<file path="config.mk">
export PLATFORM = asap7
export DESIGN_NAME = rmst_arbiter
export DESIGN_NICKNAME = d
export VERILOG_FILES = /design/src/rtl/rmst_arbiter.sv
export SDC_FILE = /design/constraint.sdc
export NUM_CORES = 1
export LEC_CHECK = 0
export ABC_AREA = 1
export ABC_CLOCK_PERIOD_IN_PS = 360
export BUFFER_PORTS_ARGS = -buffer_cell BUFx4_ASAP7_75t_R
export CORE_AREA = 1 1 40.7 40.9
export CORNER = BC
export CTS_BUF_LIST = BUFx8_ASAP7_75t_R BUFx16f_ASAP7_75t_R
export DETAILED_ROUTE_END_ITERATION = 6
export DIE_AREA = 0 0 41.7 41.9
export PLACE_DENSITY_LB_ADDON = 0.15
export SKIP_CTS_REPAIR_TIMING = 1
export SLEW_MARGIN = 0
export SYNTH_ARGS = -nofsm -noshare
export SYNTH_HDL_FRONTEND = slang
export SYNTH_SLANG_ARGS = --single-unit
</file>
<file path="constraint.sdc">
# times in ps, capacitances in fF
create_clock -name clk -period 360 [get_ports clk]
set_input_delay 54 -clock clk [delete_from_list [all_inputs] [get_ports clk]]
set_output_delay 54 -clock clk [all_outputs]
set_load 5 [all_outputs]
</file>
<file path="src/rtl/rmst_arbiter.sv">
// Arbitrates NUM_REQ buffers onto one AXI read master and routes the returned beats back.
// Optional macro RMST_ARB_FIXED_PRI_EN: fixed lowest-index priority instead of round-robin.
module rmst_arbiter #(
  parameter int NUM_REQ      = 2,
  parameter int DATA_WIDTH   = 512,
  parameter int ADDR_WIDTH   = 64,
  parameter int BURST_LENGTH = 4,
  localparam int ID_W        = (NUM_REQ > 1) ? $clog2(NUM_REQ) : 1
) (
  input  logic                          clk,
  input  logic                          rst,
  input  logic [NUM_REQ-1:0]            req_vec,
  input  logic [NUM_REQ*ADDR_WIDTH-1:0] req_addr,
  output logic [NUM_REQ-1:0]            done_vec,
  output logic [DATA_WIDTH-1:0]         s_tdata,
  output logic [NUM_REQ-1:0]            s_valid,
  input  logic [NUM_REQ-1:0]            s_ready,
  output logic                          m_req,
  output logic [ADDR_WIDTH-1:0]         m_addr,
  input  logic                          m_done,
  input  logic [DATA_WIDTH-1:0]         m_tdata,
  input  logic                          m_valid,
  output logic                          m_ready,
  input  logic                          clear,
  output logic                          busy,
  output logic [ID_W-1:0]               grant_id,
  output logic                          err_beat,
  output logic                          err_ovf
);

  localparam int CNT_RAW = $clog2(BURST_LENGTH + 2);
  localparam int CNT_W   = (CNT_RAW < 3) ? 3 : ((CNT_RAW > 8) ? 8 : CNT_RAW);

  typedef enum logic [1:0] {S_IDLE, S_ISSUE, S_WAIT} state_e;

  state_e                  state_q, state_d;
  logic [NUM_REQ-1:0]      pending_q, pending_d;
  logic [ADDR_WIDTH-1:0]   addr_lat_q [NUM_REQ];
  logic [ADDR_WIDTH-1:0]   req_addr_a [NUM_REQ];
  logic [ID_W-1:0]         grant_q, grant_d;
  logic [ADDR_WIDTH-1:0]   m_addr_q, m_addr_d;
  logic [CNT_W-1:0]        cnt_q, cnt_d, cnt_plus;
  logic                    err_beat_q, err_beat_d;
  logic                    err_ovf_q, err_ovf_d;
  logic [NUM_REQ-1:0]      gnt_oh, inflight, accept, dup, set_new, cand;
  logic [ID_W-1:0]         winner;
  logic                    beat;

  genvar gi;
  generate
    for (gi = 0; gi < NUM_REQ; gi++) begin : g_addr
      assign req_addr_a[gi] = req_addr[gi*ADDR_WIDTH +: ADDR_WIDTH];
    end
  endgenerate

  assign gnt_oh   = NUM_REQ'(1) << grant_q;
  assign inflight = (state_q != S_IDLE) ? gnt_oh : '0;
  assign accept   = clear ? '0 : req_vec;
  assign dup      = accept & (pending_q | inflight);
  assign set_new  = accept & ~(pending_q | inflight);
  assign cand     = pending_q | accept;

`ifdef RMST_ARB_FIXED_PRI_EN
  always_comb begin
    winner = '0;
    for (int i = NUM_REQ - 1; i >= 0; i--) begin
      if (cand[i]) winner = ID_W'(i);
    end
  end
`else
  logic [ID_W-1:0] rr_ptr_q, rr_ptr_d;

  // First set candidate at or after rr_ptr, wrapping past the top index.
  always_comb begin
    int  idx;
    logic found;
    winner = '0;
    found  = 1'b0;
    idx    = 0;
    for (int k = 0; k < NUM_REQ; k++) begin
      idx = int'(rr_ptr_q) + k;
      if (idx >= NUM_REQ) idx = idx - NUM_REQ;
      if (!found && cand[idx]) begin
        found  = 1'b1;
        winner = ID_W'(idx);
      end
    end
  end

  always_comb begin
    rr_ptr_d = rr_ptr_q;
    if (state_q == S_WAIT && m_done)
      rr_ptr_d = (grant_q == ID_W'(NUM_REQ - 1)) ? '0 : grant_q + 1'b1;
    if (clear) rr_ptr_d = '0;
  end

  always_ff @(posedge clk) begin
    if (rst) rr_ptr_q <= '0;
    else     rr_ptr_q <= rr_ptr_d;
  end
`endif

  assign beat     = m_valid & m_ready;
  assign cnt_plus = (beat && cnt_q != '1) ? cnt_q + 1'b1 : cnt_q;

  always_comb begin
    state_d    = state_q;
    grant_d    = grant_q;
    m_addr_d   = m_addr_q;
    cnt_d      = cnt_q;
    pending_d  = pending_q | set_new;
    err_ovf_d  = err_ovf_q | (|dup);
    err_beat_d = err_beat_q;
    case (state_q)
      S_IDLE: begin
        if (|cand) begin
          grant_d  = winner;
          m_addr_d = pending_q[winner] ? addr_lat_q[winner] : req_addr_a[winner];
          cnt_d    = '0;
          state_d  = S_ISSUE;
        end
      end
      S_ISSUE: begin
        pending_d[grant_q] = 1'b0;
        state_d            = S_WAIT;
      end
      S_WAIT: begin
        cnt_d = cnt_plus;
        if (m_done) begin
          if (cnt_plus != CNT_W'(BURST_LENGTH)) err_beat_d = 1'b1;
          state_d = S_IDLE;
        end
      end
      default: state_d = S_IDLE;
    endcase
    // clear drops queued work but lets an in-flight burst finish.
    if (clear) begin
      pending_d  = '0;
      err_beat_d = 1'b0;
      err_ovf_d  = 1'b0;
    end
  end

  always_ff @(posedge clk) begin
    if (rst) begin
      state_q    <= S_IDLE;
      pending_q  <= '0;
      grant_q    <= '0;
      m_addr_q   <= '0;
      cnt_q      <= '0;
      err_beat_q <= 1'b0;
      err_ovf_q  <= 1'b0;
      for (int i = 0; i < NUM_REQ; i++) addr_lat_q[i] <= '0;
    end else begin
      state_q    <= state_d;
      pending_q  <= pending_d;
      grant_q    <= grant_d;
      m_addr_q   <= m_addr_d;
      cnt_q      <= cnt_d;
      err_beat_q <= err_beat_d;
      err_ovf_q  <= err_ovf_d;
      for (int i = 0; i < NUM_REQ; i++) begin
        if (set_new[i]) addr_lat_q[i] <= req_addr_a[i];
      end
    end
  end

  always_comb begin
    s_valid  = '0;
    done_vec = '0;
    m_ready  = 1'b0;
    s_tdata  = '0;
    if (state_q == S_WAIT) begin
      s_valid  = {NUM_REQ{m_valid}} & gnt_oh;
      done_vec = {NUM_REQ{m_done}} & gnt_oh;
      m_ready  = |(s_ready & gnt_oh);
      s_tdata  = m_tdata;
    end
  end

  assign m_req    = (state_q == S_ISSUE);
  assign m_addr   = m_addr_q;
  assign busy     = (state_q != S_IDLE) | (|pending_q);
  assign grant_id = grant_q;
  assign err_beat = err_beat_q;
  assign err_ovf  = err_ovf_q;

endmodule

</file>
* Yosys cells after proc, flatten, opt, wreduce, memory -nomap -nowiden
Memories as Yosys holds them, arrays and structs flattened.
Cells that the tools add are included.
** Storage, ports and cells
- Register bits :: 75
- Bits in writable memories :: 128
- Bits of input ports :: 649
- Output and inout port bits :: 586
- Logic and storage cells :: 106
- Memories kept :: 1
** Memory list
- addr_lat_q :: words 2, bits a word 64, read ports 1, clocked after memory_dff 0, wr ports 2, line 38 : logic [ADDR_WIDTH-1:0] addr_lat_q [NUM_REQ];
** Cells by class
- $add $sub $neg :: 5
- Magnitude comparators :: 8
- Equal/unequal tests :: 6
- Shifts and indexed selects :: 1
- Muxes and demuxes :: 43
- Bitwise operators :: 17
- Reduce and logical (&&, ||, !) cells :: 17
** Operators by type and width (count)
- 512-bit two-way mux :: 1
- 64-bit two-way mux :: 6
- 32-bit by 3-bit < comparator with 1-bit output (second input constant) :: 2
- 32-bit two-way mux :: 2
- 1-bit two-way mux :: 22
- 2-bit two-way mux :: 7
- 2-bit AND :: 6
- 2-bit OR reduction :: 5
- 3-bit two-way mux :: 2
- 3-bit != test (second input constant) :: 2
- 2-bit OR :: 3
- 2-bit case mux with 3 select lines :: 1
- 3-bit case mux with 2 select lines :: 1
- 2-bit AND reduction :: 3
- 2-bit greater-or-equal comparator (second input constant) :: 2
- 1-bit logical AND :: 4
- 1-bit by 2-bit < comparator with 1-bit output (second input constant) :: 2
- 2-bit != test (second input constant) :: 2
- 2-bit NOT :: 2
- 1-bit OR :: 4
- 2-bit nonzero test :: 2
- 3-bit by 1-bit adder with 3-bit output (second input constant) :: 1
- 3-bit AND reduction :: 1
- 1-bit by 2-bit subtractor with 3-bit output (second input constant) :: 1
- other kinds (13) :: 13

* Depth between registers and ports, before layout
Gate-level depths: netlist of run 1.
- Depth in word-level cells :: 14
- Mapped depth :: 11

* Worst setup path after synthesis of run 1
OpenSTA, ideal clock, no wires.
- Kind :: input -> register
- Start :: input req_vec[0]
- End :: register m_addr_q[42], in the netlist m_addr[42]
- Arrival :: 213.6 ps
- Required time :: 348.9 ps
- Slack :: 135.3 ps
- Stages on the path :: 10
- Buffers on the path :: 2
- Path through :: INVx1 NOR2x1 NOR2x2 OAI21x1 AND2x2 BUFx3 BUFx2 NOR2x1 OAI21x1 NOR2x1
** On the way
- Longest elaborated chain between the ends :: 14
- Elaborated cells between the ends (all ways) :: 23
- Those cells by class :: 16 x mux; 2 x bitwise; 4 x reduce/logical; 1 x memory
** RTL lines
- from (decl) :: line 12 : input logic [NUM_REQ-1:0] req_vec,
- 2-bit two-way mux (*) :: line 58 : assign accept = clear ? '0 : req_vec;
- 2-bit OR (*) :: line 61 : assign cand = pending_q | accept;
- 1-bit two-way mux (implied by the code) (3 in a row) :: line 83 : if (!found && cand[idx]) begin
- 1-bit two-way mux :: line 83
- 1-bit logical NOT :: line 83
- 1-bit logical AND :: line 83
- 1-bit two-way mux :: line 83
- 1-bit NOT with 2-bit output (implied by the code) :: line 118 : m_addr_d = pending_q[winner] ? addr_lat_q[winner] : req_addr_a[winner];
- 64-bit two-way mux (implied by the code) (3 in a row) :: line 118
- 64-bit two-way mux :: line 118
- to (signal assigned) :: line 158 : m_addr_q <= m_addr_d;
- to (decl) :: line 41 : logic [ADDR_WIDTH-1:0] m_addr_q, m_addr_d;
Mark *: on every way between the ends. The rest lies on a longest branch, timed or not. The select of a mux whose other input is x is not followed.
A chain may end at the register's enable or synchronous reset.

* Worst setup path after layout of run 1
- Start :: register state_q[0]
- End :: output s_tdata[142]
** On the way
- Longest elaborated chain between the ends :: 2
** RTL lines
- from (decl) :: line 36 : state_e state_q, state_d;
- from (signal assigned) :: line 155 : state_q <= state_d;
- 2-bit equality test :: line 173 : if (state_q == S_WAIT) begin
- 512-bit two-way mux :: line 173
- to (decl) :: line 15 : output logic [DATA_WIDTH-1:0] s_tdata,
Every way passes these cells.

==> impl_metrics.json, run 1 <==
{
  "numClockSinks": 203,
  "setup_viol": 0,
  "fin_crit_sh": 0.9863,
  "nFillCells": 7202,
  "drt_iter0_drc": 534,
  "num-nets-final": 3631,
  "irDropWorstVdd_uv": 3408,
  "clockBufferDepth": 3,
  "wl_m2_um": 6267,
  "cts-buffers-inserted": 13,
  "slew_violations": 0,
  "wl_m3_um": 6189,
  "clock_latency_ps": 64,
  "cts_tree": "built",
  "start_util": 0.1315,
  "mostFrequentLayoutCells": "BUFx4, AND3x1, INVx1",
  "io_buffers": 1234,
  "ctsHtreeMaxLevel": 1,
  "via_count": 24530,
  "cp_max_fo": 82,
  "grt_max_degree": 91,
  "clk_pin_slew_ps": 17,
  "drv_cap": 0,
  "critical_path_class": "flip-flop to output pin",
  "grt.overflow.total": 0,
  "cp_top_family": "buffers and inverters",
  "period_minus_slack_ps": 355.1,
  "timing.critical_path.buf_inv": 3,
  "ioPinCount": 1235,
  "layout_commonest_cell": "BUFx4",
  "viasPerCell": 7.308,
  "postSynthAreaPerCell_um2": 0.1104,
  "hold_path.startpoint": "req_addr[64]",
  "rsz0062_at_grt": "no",
  "n_antenna_cell": 0,
  "gp_congestion": 0.7264,
  "yosysUniqueCellTypes": 24,
  "start_kind": "flip-flop",
  "wl_per_cell_um": 5.761,
  "crit_path_cell_trace": "BUFx3 > BUFx6f > AND3x1 > BUFx4",
  "top_layer_used": "M7",
  "ys_seq_elements": 203,
  "reg2reg_from": "state_q[0]$_SDFFE_PP0P_",
  "fp-row-count": 147,
  "slowest_stage": "DFFHQNx3",
  "drive_above_1_share": 0.4478,
  "p_per_area_nw_per_um2": 9085,
  "yosys_warnings": 1,
  "worst_slew_pin_slew_ps": 222.6,
  "final.setup.tns_ps": 0,
  "first_pass_iters": 4,
  "core_area_um2": 1573,
  "drc": 0,
  "root_buffer": "BUFx8",
  "fmax_ghz": 2.816,
  "final_area_um2": 339.5,
  "end_kind": "output pin",
  "grt_pass1_vias": 21750,
  "synth_area_um2": 206.8,
  "area_growth_pct": 64.17,
  "post_dp_cell_area_um2": 335.2,
  "final_hold_viol_count": 0,
  "synth_nets": 2523,
  "cpPeakStageDelay_ps": 66,
  "antenna_left": 0,
  "crit_required_ps": 306,
  "die_h_um": 41.90,
  "startpoint": "state_q[0]$_SDFFE_PP0P_",
  "syn_inst": 1874,
  "final_core_util": 0.2158,
  "wl_um": 19330,
  "min_path_type": "input port to flip-flop",
  "die_x_um": 41.70,
  "grt_pass1_wl_um": 23650,
  "wl_m4_um": 4626,
  "synth-seq-area-share": 0.2862,
  "clock_skew_ps": 6.315,
  "status": "completed",
  "crit_arrival_ps": 301,
  "die_area_um2": 1747,
  "relSlewSlack": 0.3045,
  "power.leakage_nw": 227.8,
  "grtUsageTotal": 0.1268,
  "dpl.hpwl_um": 16860
}
-- logic make-up after synthesis --
logic type / after synthesis / share of synthesized area
buffers and inverters: 453 / 0.1258
flip-flops: 203 / 0.2862
AO/OA/AOI/OAI: 437 / 0.2558
AND/OR/NAND/NOR: 781 / 0.3322
-- worst paths after layout --
kind,slack (ps),cells after the start,end
worst max register to register,86,7,m_addr[59]$_SDFFE_PP0P_
worst max-delay path,5,4,s_tdata[142]
worst min-delay path,7,2,addr_lat_q[1][0]$_SDFFCE_PN0P_
worst min register to register,37,1,err_beat$_SDFFE_PP0P_
-- per-layer routing --
layer  up-vias  GRT usage
M1        8547          -
M2       12950     0.2254
M3        2202     0.1752
M4         805     0.1649
M5          16    0.07986
M6           4   0.003829
M7           -          0
-- state kept, by name (all words and copies together) (netlist names) --
name	flops
addr_lat_q	128
m_addr	64
cnt_q	3
pending_q	2
state_q	2
err_beat	1
err_ovf	1
grant_id	1
rr_ptr_q	1
-- stage by stage --
step	total power, mW	hold slack (ps)	worst slack [ps]	cells
floorplan	1.809	35.32	135.3	1874
global placement	2.479	37.08	58.54	3335
detailed placement	2.473	36.88	57.68	3335
CTS	3.112	3.116	31.52	3356
global route	3.183	3.022	2.446	3356
finish	3.084	7.348	4.929	3356
-- worst reg2reg max path, stage delays in order (launching register included) --
cell	delay, ps
DFFHQNx3	69
AND2x2	32
NAND2x2	33
NOR2x2	46
BUFx3	56
OAI21x1	15
OAI21x1	10
NOR2x1	8
-- cell usage after synthesis, drive strengths merged --
cell type | instances | share of area
AO22 | 128 | 0.081
AND2 | 10 | 0.0042
AOI211 | 33 | 0.028
BUF | 200 | 0.072
NOR2 | 115 | 0.050
OR3 | 1 | 0.00042
INV | 253 | 0.054
DFFHQN | 203 | 0.29
OA211 | 1 | 0.00056
AND3 | 551 | 0.23
OA21 | 4 | 0.0020
AO21 | 68 | 0.029
NOR3 | 1 | 0.00078
AOI21 | 100 | 0.056
OAI21 | 101 | 0.057
OR4 | 1 | 0.00049
AOI221 | 2 | 0.0020
NAND2 | 102 | 0.043
-- layout make-up --
| class | instances | area, um^2 | share of cell area |
|---|---|---|---|
| clock buffers | 14 | 3.907 | 0.01151 |
| clock inverters | 7 | 0.4228 | 0.001245 |
| inverters | 253 | 11.18 | 0.03294 |
| multi-input cells | 1218 | 121.6 | 0.3582 |
| flip-flops and latches | 203 | 59.22 | 0.1744 |
| well taps | 368 | 10.73 | 0.03161 |
| repair buffers | 1293 | 132.4 | 0.3901 |
-- power breakdown --
group / total (mW) / internal [mW] / switching (mW) / leakage, nW
Sequential: 1.00 / 0.964 / 0.0355 / 33.1
Clock: 0.649 / 0.311 / 0.338 / 4.12
Combinational: 1.44 / 0.631 / 0.805 / 191
No activity file was read; power rests on OpenSTA's default activity.
==> run 2, diff against run 1 <==
--- a/config.mk
+++ b/config.mk
@@ -13,7 +13,7 @@
 export CTS_BUF_LIST = BUFx8_ASAP7_75t_R BUFx16f_ASAP7_75t_R
 export DETAILED_ROUTE_END_ITERATION = 6
 export DIE_AREA = 0 0 41.7 41.9
-export PLACE_DENSITY_LB_ADDON = 0.15
+export PLACE_DENSITY = 0.31
 export SKIP_CTS_REPAIR_TIMING = 1
 export SLEW_MARGIN = 0
 export SYNTH_ARGS = -nofsm -noshare
==> run 2 against run 1 <==
  * Worst hold slack improved by 0.62 ps
  * Cell area increased by 0.12%
  * Utilization about the same
  * Routed wire length increased by 2.0%
  * Critical path depth unchanged
  * Critical path type unchanged
  * Critical endpoint is now s_tdata[470]
==> impl_metrics.json, run 2 (synthesized netlist as in run 1, its figures left out) <==
{
  "die_h_um": 41.90,
  "irDropWorstVdd_uv": 4348,
  "cts-buffers-inserted": 13,
  "crit_arrival_ps": 297,
  "dpl.hpwl_um": 17130,
  "clock_latency_ps": 64,
  "wl_um": 19710,
  "setup_viol": 0,
  "ctsHtreeMaxLevel": 1,
  "cp_max_fo": 77,
  "end_kind": "output pin",
  "fmax_ghz": 2.848,
  "rsz0062_at_grt": "no",
  "drv_cap": 0,
  "start_util": 0.1315,
  "relSlewSlack": 0.4360,
  "top_register": "addr_lat_q",
  "drive_above_1_share": 0.4483,
  "start_kind": "flip-flop",
  "viasPerCell": 7.495,
  "area_growth_pct": 64.37,
  "fp-row-count": 147,
  "period_minus_slack_ps": 351.2,
  "die_area_um2": 1747,
  "fin_crit_sh": 0.9755,
  "wl_per_cell_um": 5.873,
  "min_path_type": "input port to flip-flop",
  "antenna_left": 0,
  "cts_tree": "built",
  "grt_pass1_wl_um": 24240,
  "ioPinCount": 1235,
  "final.setup.tns_ps": 0,
  "largest_reg_flops": 128,
  "grtUsageTotal": 0.1292,
  "numClockSinks": 203,
  "crit_path_cell_trace": "BUFx3 > BUFx6f > AND3x1 > BUFx4",
  "die_x_um": 41.70,
  "grt_pass1_vias": 22390,
  "mostFrequentLayoutCells": "BUFx4, AND3x1, INVx1",
  "n_antenna_cell": 0,
  "final_hold_viol_count": 0,
  "root_buffer": "BUFx8",
  "drc": 0,
  "clockBufferDepth": 3,
  "slowest_stage": "DFFHQNx3",
  "status": "completed",
  "clk_pin_slew_ps": 17,
  "first_pass_iters": 4,
  "io_buffers": 1234,
  "layout_commonest_cell": "BUFx4",
  "slew_violations": 0,
  "clock_skew_ps": 4.840,
  "grt_max_degree": 108,
  "cpPeakStageDelay_ps": 58,
  "crit_required_ps": 306,
  "power.leakage_nw": 228.3,
  "drt_iter0_drc": 422,
  "worst_slew_pin_slew_ps": 180.5,
  "core_area_um2": 1573,
  "gp_congestion": 0.8752,
  "final_core_util": 0.2161,
  "critical_path_class": "flip-flop to output pin",
  "num-nets-final": 3632,
  "grt.overflow.total": 0,
  "p_per_area_nw_per_um2": 9210,
  "via_count": 25160
}
## run 2: cell types whose count changed in the layout (fill, tap and decap cells not counted), sizes merged
cell,previous run,this run
INV,260,256
BUF,1307,1312
## run 2: final cells by class
type	count	area (um^2)
Inverter	253	11.18
Timing Repair Buffer	1294	132.4
Fill cell	7131	1233
Sequential cell	203	59.22
Clock buffer	18	4.607
Clock inverter	3	0.1604
Multi-Input combinational cell	1218	121.6
Tap cell	368	10.73
## run 2: per-layer routing
layer,part of all wire,GRT usage,wire length (um)
M2,0.34,0.2404,6608
M3,0.34,0.1867,6610
M4,0.22,0.1524,4394
M5,0.11,0.07682,2099
M6,0.000051,0,1
M7,0,0,0
## run 2: path summary, 6_finish.rpt
kind	startpoint	endpoint	slack, ps	cells after the start
worst max register to register	pending_q[0]$_SDFF_PP0_	m_addr[27]$_SDFFE_PP0P_	70	9
worst max-delay path	state_q[0]$_SDFFE_PP0P_	s_tdata[470]	9	4
worst min-delay path	req_addr[5]	addr_lat_q[0][5]$_SDFFCE_PN0P_	8	2
worst min register to register	err_beat$_SDFFE_PP0P_	err_beat$_SDFFE_PP0P_	37	1
## run 2: where the power goes
| part | switching (mW) | internal, mW |
|---|---|---|
| Clock | 0.331 | 0.355 |
| Combinational | 0.812 | 0.632 |
| Sequential | 0.0361 | 0.964 |
| Total | 1.18 | 1.95 |
## run 2: critical path, delay by kind of cell, from the launching register on
| kind | cells | cell delay (ps) |
|---|---|---|
| AND/OR/NAND/NOR | 1 | 45 |
| buffers and inverters | 3 | 76 |
| flip-flops | 1 | 58 |
## run 2: stage by stage
stage / power, mW / worst slack (ps) / hold WS [ps] / cells / instance area, um^2
global placement: 2.482 / 54.40 / 36.42 / 3333 / 334.9
finish: 3.131 / 8.823 / 7.972 / 3357 / 339.9
CTS: 3.159 / 18.49 / 4.058 / 3354 / 339.7
global route: 3.227 / 4.420 / 3.661 / 3357 / 339.9
floorplan: 1.809 / 135.3 / 35.32 / 1874 / 206.8
detailed placement: 2.480 / 52.82 / 36.86 / 3333 / 334.9
==> run 3, diff against run 2 <==
--- a/config.mk
+++ b/config.mk
@@ -10,7 +10,6 @@
 export BUFFER_PORTS_ARGS = -buffer_cell BUFx4_ASAP7_75t_R
 export CORE_AREA = 1 1 40.7 40.9
 export CORNER = BC
-export CTS_BUF_LIST = BUFx8_ASAP7_75t_R BUFx16f_ASAP7_75t_R
 export DETAILED_ROUTE_END_ITERATION = 6
 export DIE_AREA = 0 0 41.7 41.9
 export PLACE_DENSITY = 0.31
==> run 3 against run 2 <==
  * Routed wire length barely moved
  * Clock-buffer cell count rose by 3
  * Maximum frequency up 1.3%
  * Flip-flop and latch count stayed put
  * Non-clock buffer count did not move
  * Global-route usage barely moved
  * Clock power rose by 2%
  * Total power rose by 0.33%
  * Critical endpoint is now s_tdata[487]
==> impl_metrics.json, run 3 (synthesized netlist as in run 1, its figures left out) <==
{
  "status": "completed",
  "min_path_type": "input port to flip-flop",
  "rr_endpoint": "m_addr[27]$_SDFFE_PP0P_",
  "cp_max_fo": 77,
  "crit_arrival_ps": 293,
  "fp-row-count": 147,
  "reg2reg_from": "pending_q[0]$_SDFF_PP0_",
  "numClockSinks": 203,
  "irDropWorstVdd_uv": 4310,
  "wl_um": 19720,
  "power.leakage_nw": 228.4,
  "holdWs_ps": 7.991,
  "fin_crit_sh": 0.9634,
  "clockBufferDepth": 3,
  "pwr-share-comb": 0.460,
  "ioPinCount": 1235,
  "gp_congestion": 0.8752,
  "n_antenna_cell": 0,
  "die_area_um2": 1747,
  "setup_viol": 0,
  "switchingPower_mw": 1.180,
  "critical_path_class": "flip-flop to output pin",
  "via_count": 25160,
  "core_area_um2": 1573,
  "clk_pin_slew_ps": 17,
  "clock_skew_ps": 4.789,
  "start_util": 0.1315,
  "die_h_um": 41.90,
  "start_kind": "flip-flop",
  "slew_violations": 0,
  "grt.overflow.total": 0,
  "fmax_ghz": 2.883,
  "drt_iter0_drc": 473,
  "grt_pass1_vias": 22390,
  "p_int_mw": 1.961,
  "drive_above_1_share": 0.4486,
  "area_growth_pct": 64.41,
  "ctsHtreeMaxLevel": 1,
  "final.setup.tns_ps": 0,
  "cts-buffers-inserted": 13,
  "rrSetupSlack_ps": 70,
  "p_seq_frac": 0.319,
  "grt_pass1_wl_um": 24240,
  "drc": 0,
  "layout_commonest_cell": "BUFx4",
  "clock_latency_ps": 65,
  "grt_max_degree": 108,
  "hold_path.startpoint": "req_addr[5]",
  "final_hold_viol_count": 0,
  "dpl.hpwl_um": 17130,
  "antenna_left": 0,
  "die_x_um": 41.70,
  "crit_required_ps": 306,
  "cts_tree": "built",
  "first_pass_iters": 4,
  "end_kind": "output pin",
  "drv_cap": 0,
  "root_buffer": "BUFx8",
  "p_per_area_nw_per_um2": 9238,
  "io_buffers": 1234,
  "relSlewSlack": 0.4112,
  "worstHoldPathCells": 2,
  "hold_end": "addr_lat_q[0][5]$_SDFFCE_PN0P_",
  "instances_no_fill": 3357,
  "swShare": 0.3756,
  "rr_worst_depth": 9,
  "largest_reg_flops": 128,
  "mostFrequentLayoutCells": "BUFx4, AND3x1, INVx1",
  "wl_per_cell_um": 5.874,
  "power_frac_clock": 0.222,
  "startpoint": "state_q[0]$_SDFFE_PP0P_",
  "worst_slew_pin_slew_ps": 188.4,
  "num-nets-final": 3632,
  "viasPerCell": 7.494,
  "grtUsageTotal": 0.1292,
  "placed_cells": 3333,
  "period_minus_slack_ps": 346.8,
  "rsz0062_at_grt": "no",
  "top_register": "addr_lat_q"
}
## run 3: metrics by stage
stage               instance area [um^2]  total power, mW  setup slack [ps]  utilization
floorplan                          206.8            1.809             135.3            -
global placement                   334.9            2.482             54.40       0.2129
detailed placement                 334.9            2.480             52.82       0.2129
CTS                                339.7            3.170             18.43       0.2160
global route                       340.0            3.238             4.352       0.2161
finish                             340.0            3.141             13.17       0.2161
## run 3: how the worst max path moves through the flow
| stage | slack, ps | to |
|---|---|---|
| final | 13 | s_tdata[487] |
| after global routing | 4 | s_tdata[472] |
| after CTS | 18 | s_tdata[39] |
| after detailed placement | 53 | m_addr[59]$_SDFFE_PP0P_ |
| after global placement | 54 | m_addr[59]$_SDFFE_PP0P_ |
| after floorplan | 135 | m_addr[42]$_SDFFE_PP0P_ |
## run 3: power groups by stage
stage          Combinational, mW  Sequential [mW]  Clock, mW
6_report                    1.44             1.00      0.697
5_1_grt                     1.50             1.00      0.732
3_5_place_dp                1.45             1.03          0
4_1_cts                     1.45             1.00      0.712
3_3_place_gp                1.45             1.03          0
2_1_floorplan              0.790             1.02          0
## run 3: critical path, stage by stage, from the launching register on
cell and delay [ps]:
DFFHQNx3 58, BUFx3 24, BUFx6f 23, AND3x1 47, BUFx4 31
## run 3: cell type report
| class | count | area [um^2] |
|---|---|---|
| clock buffers | 21 | 4.855 |
| fillers | 7129 | 1233 |
| inverters | 253 | 11.18 |
| repair buffers | 1294 | 132.4 |
| multi-input cells | 1218 | 121.6 |
| well taps | 368 | 10.73 |
| flip-flops and latches | 203 | 59.22 |
## run 3: per-layer routing
| layer | track usage | wire length (um) | up-vias | share of wire |
|---|---|---|---|---|
| M1 | - | - | 8549 | - |
| M2 | 0.2405 | 6611 | 13330 | 0.34 |
| M3 | 0.1867 | 6621 | 2428 | 0.34 |
| M4 | 0.1524 | 4388 | 826 | 0.22 |
| M5 | 0.07682 | 2096 | 18 | 0.11 |
| M6 | 0 | 1 | 12 | 0.000051 |
| M7 | 0 | 0 | - | 0 |
